<file path="src/rtl/sdspi_arb_pkg.sv">
// Shared definitions for the sdspihost two-requester arbiter.
package sdspi_arb_pkg;

  typedef enum logic [1:0] {
    ARB_IDLE  = 2'd0,
    ARB_OWN0  = 2'd1,
    ARB_OWN1  = 2'd2,
    ARB_DRAIN = 2'd3
  } arb_state_e;

  localparam int unsigned CMD_RST     = 5;
  localparam int unsigned CMD_R_MULTI = 4;
  localparam int unsigned CMD_R_BLOCK = 3;
  localparam int unsigned CMD_R_BYTE  = 2;
  localparam int unsigned CMD_W_BLOCK = 1;
  localparam int unsigned CMD_W_BYTE  = 0;
  localparam int unsigned CMD_W       = CMD_RST + 1;

  localparam logic [7:0] IDLE_BYTE = 8'hFF;

  function automatic logic cmd_req(input logic [CMD_W-1:0] cmd);
    return cmd[CMD_RST] | cmd[CMD_R_MULTI] | cmd[CMD_R_BLOCK] |
           cmd[CMD_R_BYTE] | cmd[CMD_W_BLOCK] | cmd[CMD_W_BYTE];
  endfunction

endpackage

</file>
<file path="src/rtl/sdspi_arb_watchdog.sv">
// Saturating 32-bit stall counter; tc_o flags the final enabled cycle before LIMIT.
module sdspi_arb_watchdog #(
  parameter logic [31:0] LIMIT = 32'd50_000_000
) (
  input  logic clk,
  input  logic rst_n,
  input  logic clr_i,
  input  logic en_i,
  output logic tc_o
);

  logic [31:0] count_q;

  always_ff @(posedge clk or negedge rst_n) begin
    if (!rst_n) begin
      count_q <= '0;
    end else if (clr_i) begin
      count_q <= '0;
    end else if (en_i && (count_q != '1)) begin
      count_q <= count_q + 32'd1;
    end
  end

  assign tc_o = en_i && (count_q == (LIMIT - 32'd1));

endmodule

</file>
<file path="src/rtl/sdspi_host_arbiter.sv">
// Transaction-level arbiter sharing one sdspihost between the autotest
// sequencer (m0) and the SD SPI unit under test (m1).
module sdspi_host_arbiter
  import sdspi_arb_pkg::*;
#(
  parameter logic [31:0] TIMEOUT_CYCLES = 32'd50_000_000
) (
  input  logic             clk,
  input  logic             rst,
  input  logic [CMD_W-1:0] m0_cmd,
  input  logic [31:0]      m0_block_addr,
  input  logic [7:0]       m0_data_in,
  output logic             m0_busy,
  output logic             m0_err,
  output logic             m0_crc_err,
  input  logic [CMD_W-1:0] m1_cmd,
  input  logic [31:0]      m1_block_addr,
  input  logic [7:0]       m1_data_in,
  output logic             m1_busy,
  output logic             m1_err,
  output logic             m1_crc_err,
  output logic [CMD_W-1:0] host_cmd,
  output logic [31:0]      host_block_addr,
  output logic [7:0]       host_data_in,
  input  logic             host_busy,
  input  logic             host_err,
  input  logic             host_crc_err,
  output logic [1:0]       grant,
  output logic             timeout_err
);

  arb_state_e state_q;
  logic [1:0] grant_q;
  logic       last_owner_q;
  logic       timeout_q;

  logic req0, req1, take0, take1;
  logic wd_clr, wd_en, wd_tc;

  // last_owner_q = 1 means m1 was granted last, so m0 wins the next tie.
  always_comb begin
    req0   = cmd_req(m0_cmd);
    req1   = cmd_req(m1_cmd);
    take0  = (state_q == ARB_IDLE) && req0 && (!req1 || last_owner_q);
    take1  = (state_q == ARB_IDLE) && req1 && (!req0 || !last_owner_q);
    wd_clr = take0 || take1;
    wd_en  = !host_busy && (((state_q == ARB_OWN0) && req0) ||
                            ((state_q == ARB_OWN1) && req1));
  end

  sdspi_arb_watchdog #(
    .LIMIT (TIMEOUT_CYCLES)
  ) u_watchdog (
    .clk   (clk),
    .rst_n (rst),
    .clr_i (wd_clr),
    .en_i  (wd_en),
    .tc_o  (wd_tc)
  );

  always_ff @(posedge clk or negedge rst) begin
    if (!rst) begin
      state_q      <= ARB_IDLE;
      grant_q      <= '0;
      last_owner_q <= 1'b1;
      timeout_q    <= 1'b0;
    end else begin
      case (state_q)
        ARB_IDLE: begin
          if (take0) begin
            state_q      <= ARB_OWN0;
            grant_q      <= 2'b01;
            last_owner_q <= 1'b0;
          end else if (take1) begin
            state_q      <= ARB_OWN1;
            grant_q      <= 2'b10;
            last_owner_q <= 1'b1;
          end
        end
        ARB_OWN0, ARB_OWN1: begin
          if (wd_tc) begin
            timeout_q <= 1'b1;
            state_q   <= ARB_DRAIN;
            grant_q   <= '0;
          end else if (!host_busy &&
                       (((state_q == ARB_OWN0) && !req0) ||
                        ((state_q == ARB_OWN1) && !req1))) begin
            state_q <= ARB_DRAIN;
            grant_q <= '0;
          end
        end
        default: begin
          state_q <= ARB_IDLE;
          grant_q <= '0;
        end
      endcase
    end
  end

  always_comb begin
    host_cmd        = '0;
    host_block_addr = '0;
    host_data_in    = IDLE_BYTE;
    m0_busy         = 1'b0;
    m0_err          = 1'b0;
    m0_crc_err      = 1'b0;
    m1_busy         = 1'b0;
    m1_err          = 1'b0;
    m1_crc_err      = 1'b0;
    case (state_q)
      ARB_OWN0: begin
        host_cmd        = m0_cmd;
        host_block_addr = m0_block_addr;
        host_data_in    = m0_data_in;
        m0_busy         = host_busy;
        m0_err          = host_err;
        m0_crc_err      = host_crc_err;
      end
      ARB_OWN1: begin
        host_cmd        = m1_cmd;
        host_block_addr = m1_block_addr;
        host_data_in    = m1_data_in;
        m1_busy         = host_busy;
        m1_err          = host_err;
        m1_crc_err      = host_crc_err;
      end
      default: ;
    endcase
  end

  assign grant       = grant_q;
  assign timeout_err = timeout_q;

endmodule

</file>
<file path="config.mk">
export PLATFORM = ihp-sg13g2
export DESIGN_NAME = sdspi_host_arbiter
export DESIGN_NICKNAME = d
export VERILOG_FILES = /design/src/rtl/sdspi_arb_pkg.sv /design/src/rtl/sdspi_arb_watchdog.sv /design/src/rtl/sdspi_host_arbiter.sv
export SDC_FILE = /design/constraint.sdc
export NUM_CORES = 1
export LEC_CHECK = 0
export ABC_AREA = 1
export CAP_MARGIN = 20
export CORE_ASPECT_RATIO = 1.4
export CORE_MARGIN = 22
export CORE_UTILIZATION = 45
export DETAILED_ROUTE_END_ITERATION = 6
export DONT_BUFFER_PORTS = 1
export PLACE_DENSITY = 0.63
export SYNTH_ARGS = -nofsm -noshare
export SYNTH_HDL_FRONTEND = slang
export SYNTH_SLANG_ARGS = --single-unit
</file>
<file path="constraint.sdc">
create_clock -name clk -period 4.5 [get_ports clk]
set_clock_uncertainty 0.1 [all_clocks]
set_input_delay 0.225 -clock clk [delete_from_list [all_inputs] [get_ports clk]]
set_output_delay 0.225 -clock clk [all_outputs]
set_load 0.01 [all_outputs]
</file>
[Yosys cells after proc, flatten, opt, wreduce, memory -nomap -nowiden]
Index checks and enable logic that the tools add are counted.
Storage, ports and cells
  word-level logic and storage cells: 71
  memory bits (writable): 0
  output and inout port bits: 55
  bits of input ports: 97
  memories: 0
  bits in registers: 38
  bits in read-only memories: 0
  latch bits: 0
Operators by class
  reductions and logical operators: 28
  mux-type cells: 21
  bitwise gates (word level): 10
  multiply operators: 0
  magnitude comparators: 0
  add/subtract/negate cells: 1
  shift-type cells: 0
  div/mod/pow operators: 0
  eq/ne operators: 6
Operators by type and width (number)
  2-to-1 mux 32 bit: 2
  one-hot mux 32 bit (2 select lines): 1
  adder 32 x 1 -> 32 bit (second input constant): 1
  == test 32 x 26 -> 1 bit (second input constant): 1
  inequality test 32 bit (second input constant): 1
  one-hot mux 8 bit (2 select lines): 1
  logical AND 1 bit: 12
  2-to-1 mux 2 bit: 6
  one-hot mux 6 bit (2 select lines): 1
  bitwise OR 1 bit: 10
  2-to-1 mux 1 bit: 8
  one-hot mux 2 bit (2 select lines): 2
  AND reduction 2 bit: 3
  logical OR 1 bit: 5
  logical NOT 1 bit: 4
  nonzero test 2 bit: 2
  inequality test 3 x 2 -> 1 bit (second input constant): 1
  inequality test 3 bit (second input constant): 1
  == test 2 x 1 -> 1 bit (second input constant): 1
  == test 2 bit (second input constant): 1
  logical NOT 2 bit: 1
  OR reduction 2 bit: 1

[Logic depth before layout (Yosys ltp)]
Gate-level depths: netlist of the first run.
  depth in word-level cells: 12
  mapped depth: 14
  mapped depth without buffers: 12

[By module]
A second synthesis of the first run with hierarchy kept.
Unflattened totals
  cells, all modules: 490
  area, all modules: 5419.3 µm²
By module, submodules not included
  sdspi_arb_watchdog: area each 3521.8 µm², times used 1, cells an instance 273, sequential area each 1567.6 µm²
  sdspi_host_arbiter: area each 1897.6 µm², times used 1, cells an instance 217, sequential area each 293.9 µm²

[Worst setup path before layout of the first run]
Ideal clock, no wire load.
  path type: flip-flop to flip-flop
  from: register u_watchdog.count_q[1]
  to: register u_watchdog.count_q[11]
  data required time: 4.280 ns
  stages on the path, launching flop included: 15
  buffers on the path: 2
  clock period less this slack: 2.140 ns
  arrival: 1.920 ns
  path slack: 2.360 ns
  library setup time: 0.120 ns
  path through: dfrbpq_1 nand2_2 nor3_2 nand4_1 nor3_2 nand4_1 nor3_2 nand4_1 nor3_2 nand4_1 buf_4 nand2_2 buf_8 nand3_1 nand2_1
On the way
  word-level cells in the longest chain between the ends: 3
  elaborated cells between the ends (all ways): 6
  classes of those cells: add/sub: 1; eq/ne: 1; mux: 2; reduce/logical: 2
RTL lines
  start, declared: RTL line sdspi_arb_watchdog.sv:12  | logic [31:0] count_q;
  start signal, assigned: RTL line sdspi_arb_watchdog.sv:20  | count_q <= count_q + 32'd1;
  adder 32 x 1 -> 32 bit / inequality test 32 bit (equally long branches): RTL line sdspi_arb_watchdog.sv:20, sdspi_arb_watchdog.sv:19
  2-to-1 mux 32 bit / logical AND 1 bit (equally long branches): RTL line sdspi_arb_watchdog.sv:19  | end else if (en_i && (count_q != '1)) begin
  2-to-1 mux 32 bit / nonzero test 2 bit (equally long branches)
Parallel ways exist; a longest one is shown, timed or not. The select of a mux whose other input is x is not followed.
A chain may end at the register's enable or synchronous reset.

[Worst setup path in the final report of the first run]
  from: register u_watchdog.count_q[1]
  to: register u_watchdog.count_q[7]
Same word-level chain as after synthesis.

==> results_dict.tcl, run 1 <==
set metrics [dict create \
    place_ws_ns 1.56 \
    cts_root_buffer "buf_4" \
    grt_pass1_wl_um 18100 \
    firstDrtPassIters 4 \
    setup_slack_ns 1.52 \
    syn_area_mm2 0.00514 \
    cts_sinks 38 \
    setup_viol 0 \
    cp-endpoint "u_watchdog.count_q[7]$_DFFE_PN0P_" \
    min_period_over_period_pct 66.1 \
    routed_wl_um 12500 \
    status "complete, but fails checks" \
    cp_num_cells 14 \
    tightest_slew_ns 0.392 \
    tns_ns 0 \
    drive_gt1_share_pct 3.17 \
    drv_fanout 1 \
    critPathKind "flip-flop to flip-flop" \
    synth.net_count 542 \
    startpoint "u_watchdog.count_q[1]$_DFFE_PN0P_" \
    dr_wl_metal3_um 6290 \
    grt_max_degree 35 \
    crit_chain "nand2_2 -> nor3_2 -> nand4_1 -> nor3_2 -> nand4_1 -> nor3_2 -> nand4_1 -> nor3_2 -> nand4_1 -> nand2_2 -> buf_1 -> buf_1 -> nand3_1 -> nand2_1" \
    antenna_cells 0 \
    slew_headroom_pct 84.4 \
    crit_required_ns 4.51 \
    max-clock-path-buffers 2 \
    cp_num_buf_inv 2 \
    yosys_warnings 1 \
    io_pins 152 \
    ys_ff_latch 38 \
    cts_setup_buffers 0 \
    core-area_mm2 0.0113 \
    most-common-layout-cells "inv_1 (100), nand2_1 (95), o21ai_1 (48)" \
    dieArea_mm2 0.0229 \
    synth_cell_types 24 \
    hold_path_class "primary input to flip-flop" \
    reg2reg_depth 14 \
    clk_latency_ns 0.23 \
    slowest_stage "nand4_1" \
    n_tap_cell 0 \
    hold_buffers 3 \
    nNetsFinal 570 \
    p_per_area_mw_per_mm2 199 \
    fillers 711 \
    syn_avg_cell_area_um2 11.6 \
    die_h_um 170 \
    rsz0062_at_grt "false" \
    core.rowCount 33 \
    regToRegSetupSlack_ns 1.52 \
    critPathMaxFanout 8 \
    track_usage_pct 7.20 \
    drc_errors 0 \
    gp_congestion 0.635 \
    path_clk_slew_ns 0.04 \
    r2r_start "u_watchdog.count_q[1]$_DFFE_PN0P_" \
    cp_top_family "simple AND/OR/NAND/NOR gates" \
    ctsResizeCount 0 \
    cp-start-kind "flip-flop" \
    vias 2864 \
    maxCapViolCount 0 \
    cts_tree "built" \
    cts_inserted_buffers 9 \
    period_minus_slack_ns 2.98 \
    hold_violations 0 \
    vias_per_cell 6.05 \
    critical_path.max_stage_delay_ns 0.38 \
    place_hpwl_um 10100 \
    r2r-end "u_watchdog.count_q[7]$_DFFE_PN0P_" \
    ys_seq_area_share_pct 36.2 \
    grt_pass1_vias 2732 \
    wl_per_cell_um 26.5 \
    final_common_cell "inv_1" \
    initialDrtViolationCount 119 \
    syn_inst 445 \
    peakVddDrop_mv 2.09 \
    initial_core_util_pct 45.7 \
    die_x_um 134 \
    slew_viol_final 0 \
    area_delta_synth_final_pct 5.75 \
    drt-metal2-wl_um 6080 \
    crit_arrival_ns 2.99 \
    antenna_left 0 \
    antenna_found_initial 0 \
    cts_max_level 3 \
    violations "max-fanout violations" \
    max_freq_ghz 0.336 \
    grt-ovfl-total 0 \
    critPathCaptureType "flip-flop" \
    leakage_nw 377 \
    port_buffers 0 \
    wl_metal4_um 162 \
]
## final cells by class
cell class                 count  area, um2  share of cell area, %
inverter                      98        533                   9.81
sequential                    38       1860                   34.2
clock inverter                 2       10.9                  0.200
timing repair buffer          38        357                   6.58
clock buffer                   9        131                   2.40
multi-input combinational    288       2540                   46.8
## Yosys cell counts
cell       n  area share [%]
inv_1     98              10
nand2_1   95              13
o21ai_1   48             8.5
dfrbpq_1  38              36
nand3_1   37             6.5
nor2_1    30             4.2
nand4_1   27             5.7
buf_1     15             2.1
a22oi_1   10             2.1
a21oi_1    9             1.6
nand2b_1   5            0.88
nor3_1     5            0.88
xnor2_1    5             1.4
nor3_2     4             1.3
nor4_1     3            0.64
and3_1     2            0.49
buf_2      2            0.35
buf_4      2            0.56
buf_8      2            0.92
nand2_2    2            0.42
or2_1      2            0.35
xor2_1     2            0.56
nor2b_1    1            0.18
or4_1      1            0.28
## cells by family after synthesis
kind of cell    Yosys count  share of synthesized area, %
flops                    38                          36.2
simple gates            214                          35.3
buf+inv                 119                          14.3
xor+xnor                  7                          1.98
compound gates           67                          12.2
## worst min-delay path, cell delays in order
cell,delay (ns)
inv_1,0.07
nand2b_1,0.09
nand4_1,0.06
## stage by stage
| stage | power, mW | util, % | cells | instance area [um2] | hold slack, ns |
|---|---|---|---|---|---|
| finish | 1.08 | 48.3 | 473 | 5440 | 0.173 |
| global route | 1.15 | 48.3 | 473 | 5440 | 0.165 |
| CTS | 1.08 | 47.4 | 467 | 5340 | 0.00597 |
| detailed placement | 0.929 | 45.7 | 453 | 5150 | 0.188 |
| global placement | 0.923 | 45.7 | 453 | 5150 | 0.183 |
| floorplan | 0.824 | - | 445 | 5140 | 0.169 |
## report_power, final
group,total [mW],internal (mW),switching [mW]
clock network,0.151,0.0745,0.0765
registers,0.512,0.498,0.0135
logic,0.421,0.104,0.318
## state kept, by name, indices dropped and copies added, names as in the netlist
signal / cells
grant: 2
last_owner_q: 1
u_watchdog.count_q: 32
state_q: 2
timeout_err: 1
## worst min path at each step
stage,cells past startpoint,start,to
3_5_place_dp,2,u_watchdog.count_q[16]$_DFFE_PN0P_,u_watchdog.count_q[16]$_DFFE_PN0P_
2_1_floorplan,2,u_watchdog.count_q[3]$_DFFE_PN0P_,u_watchdog.count_q[3]$_DFFE_PN0P_
6_report,3,host_busy,state_q[0]$_DFFE_PN0P_
4_1_cts,0,rst,u_watchdog.count_q[25]$_DFFE_PN0P_
5_1_grt,3,host_busy,state_q[0]$_DFFE_PN0P_
3_3_place_gp,2,u_watchdog.count_q[16]$_DFFE_PN0P_,u_watchdog.count_q[16]$_DFFE_PN0P_
## metal layers
layer	track usage [%]	share of wire (%)	up-vias
Metal2	17.9	49	1312
Metal5	0	0	-
Metal1	-	-	1508
Metal4	0	1.3	0
Metal3	11.6	50	44
No activity file was read; power rests on OpenSTA's default activity.
==> inputs of run 2 (changes only) <==
- clock period: 4.5 -> 2.9 ns (I/O delays scaled with it)
==> results_dict.tcl, run 2 (synthesis results as in run 1) <==
set metrics [dict create \
    core.rowCount 33 \
    top_register "u_watchdog.count_q" \
    io_pins 152 \
    setup_slack_ns 0.304 \
    period_minus_slack_ns 2.60 \
    cts_inserted_buffers 9 \
    hold_slack_ns 0.0823 \
    r2r-end "u_watchdog.count_q[5]$_DFFE_PN0P_" \
    initialDrtViolationCount 143 \
    max_freq_ghz 0.385 \
    fillers 745 \
    die_x_um 134 \
    gp_congestion 0.631 \
    p_per_area_mw_per_mm2 310 \
    routed_wl_um 12600 \
    maxCapViolCount 0 \
    wl_metal4_um 181 \
    cts_root_buffer "buf_4" \
    most-common-layout-cells "inv_1 (100), nand2_1 (95), o21ai_1 (48)" \
    reg2reg_depth 16 \
    hold_end "state_q[0]$_DFFE_PN0P_" \
    port_buffers 0 \
    r2r_start "u_watchdog.count_q[1]$_DFFE_PN0P_" \
    vias_per_cell 6.08 \
    cp-start-kind "flip-flop" \
    tightest_slew_ns 0.351 \
    path_clk_slew_ns 0.04 \
    firstDrtPassIters 4 \
    cts_tree "built" \
    core-area_mm2 0.0113 \
    leakage_nw 373 \
    ctsResizeCount 0 \
    initial_core_util_pct 45.7 \
    min_period_over_period_pct 89.5 \
    drt-metal2-wl_um 6040 \
    drc_errors 0 \
    die_h_um 170 \
    n_tap_cell 0 \
    hold_depth 3 \
    antenna_found_initial 0 \
    final_common_cell "inv_1" \
    slew_viol_final 0 \
    critPathKind "flip-flop to flip-flop" \
    status "complete, no violations" \
    max-clock-path-buffers 2 \
    antenna_cells 0 \
    dieArea_mm2 0.0229 \
    grt_pass1_wl_um 18300 \
    place_hpwl_um 10300 \
    cts_max_level 3 \
    drv_fanout 0 \
    drive_gt1_share_pct 3.79 \
    tns_ns 0 \
    hold_violations 0 \
    grt_pass1_vias 2737 \
    crit_arrival_ns 2.60 \
    largest_reg_flops 32 \
    critPathCaptureType "flip-flop" \
    antenna_left 0 \
    slew_headroom_pct 86.0 \
    clk_latency_ns 0.23 \
    vias 2889 \
    wl_per_cell_um 26.4 \
    regToRegSetupSlack_ns 0.30 \
    critPathMaxFanout 8 \
    hold_path_class "primary input to flip-flop" \
    hold_start "host_busy" \
    cts_sinks 38 \
    area_delta_synth_final_pct 4.84 \
    nNetsFinal 572 \
    rsz0062_at_grt "false" \
    crit_required_ns 2.90 \
    setup_viol 0 \
    grt-ovfl-total 0 \
    grt_max_degree 39 \
    place_ws_ns 0.163 \
    peakVddDrop_mv 4.96 \
    track_usage_pct 7.27 \
    dr_wl_metal3_um 6330 \
]
-- run 2: worst max-delay path by stage --
stage	start	to	cells past startpoint
final	u_watchdog.count_q[1]$_DFFE_PN0P_	u_watchdog.count_q[5]$_DFFE_PN0P_	16
after global routing	u_watchdog.count_q[0]$_DFFE_PN0P_	u_watchdog.count_q[5]$_DFFE_PN0P_	16
after CTS	u_watchdog.count_q[0]$_DFFE_PN0P_	u_watchdog.count_q[5]$_DFFE_PN0P_	14
after detailed placement	u_watchdog.count_q[0]$_DFFE_PN0P_	u_watchdog.count_q[6]$_DFFE_PN0P_	14
after global placement	u_watchdog.count_q[1]$_DFFE_PN0P_	u_watchdog.count_q[4]$_DFFE_PN0P_	14
after floorplan	u_watchdog.count_q[1]$_DFFE_PN0P_	u_watchdog.count_q[11]$_DFFE_PN0P_	14
-- run 2: where the power goes --
part | internal, mW | total, mW | switching [mW]
combinational | 0.154 | 0.648 | 0.494
sequential | 0.773 | 0.793 | 0.0200
clock | 0.116 | 0.232 | 0.116
-- run 2: area by class of cell --
class / count / area [um2] / share of cell area, %
clock buffer: 9 / 131 / 2.42
clock inverter: 2 / 10.9 / 0.202
inverter: 98 / 533 / 9.90
multi-input combinational: 288 / 2540 / 47.2
sequential: 38 / 1860 / 34.5
timing repair buffer: 40 / 310 / 5.76
-- run 2: per-layer routing --
metal   part of all wire (%)  GRT usage [%]  up-vias
Metal1                     -              -     1513
Metal2                    48           18.2     1333
Metal3                    50           11.7       43
Metal4                   1.4              0        0
Metal5                     0              0        -
-- run 2: what timing repair did --
| action | CTS | global route |
|---|---|---|
| hold endpoints to repair | 38 | 0 |
| setup buffers | 0 | 4 |
| hold buffers | 1 | 0 |
| endpoints found under the setup margin | 0 | 26 |
-- run 2: worst max-delay path, cell delays in order, from the launching register on --
cell and delay (ns):
dfrbpq_1 0.20, nand2_2 0.09, nor3_2 0.15, nand4_1 0.24, nor3_2 0.13, nand4_1 0.25
nor3_2 0.22, nand4_1 0.15, buf_2 0.12, nor3_2 0.12, nand4_1 0.15, buf_4 0.11
buf_2 0.10, buf_1 0.14, nand2_1 0.07, nand2_1 0.05, a21oi_1 0.07
-- run 2: per-stage QoR --
step | instance area [um2] | cells | total power [mW] | utilization, %
after global routing | 5390 | 475 | 1.78 | 47.9
final | 5390 | 475 | 1.67 | 47.9
after CTS | 5310 | 465 | 1.68 | 47.1
after detailed placement | 5150 | 453 | 1.44 | 45.7
after floorplan | 5140 | 445 | 1.28 | -
after global placement | 5150 | 453 | 1.43 | 45.7
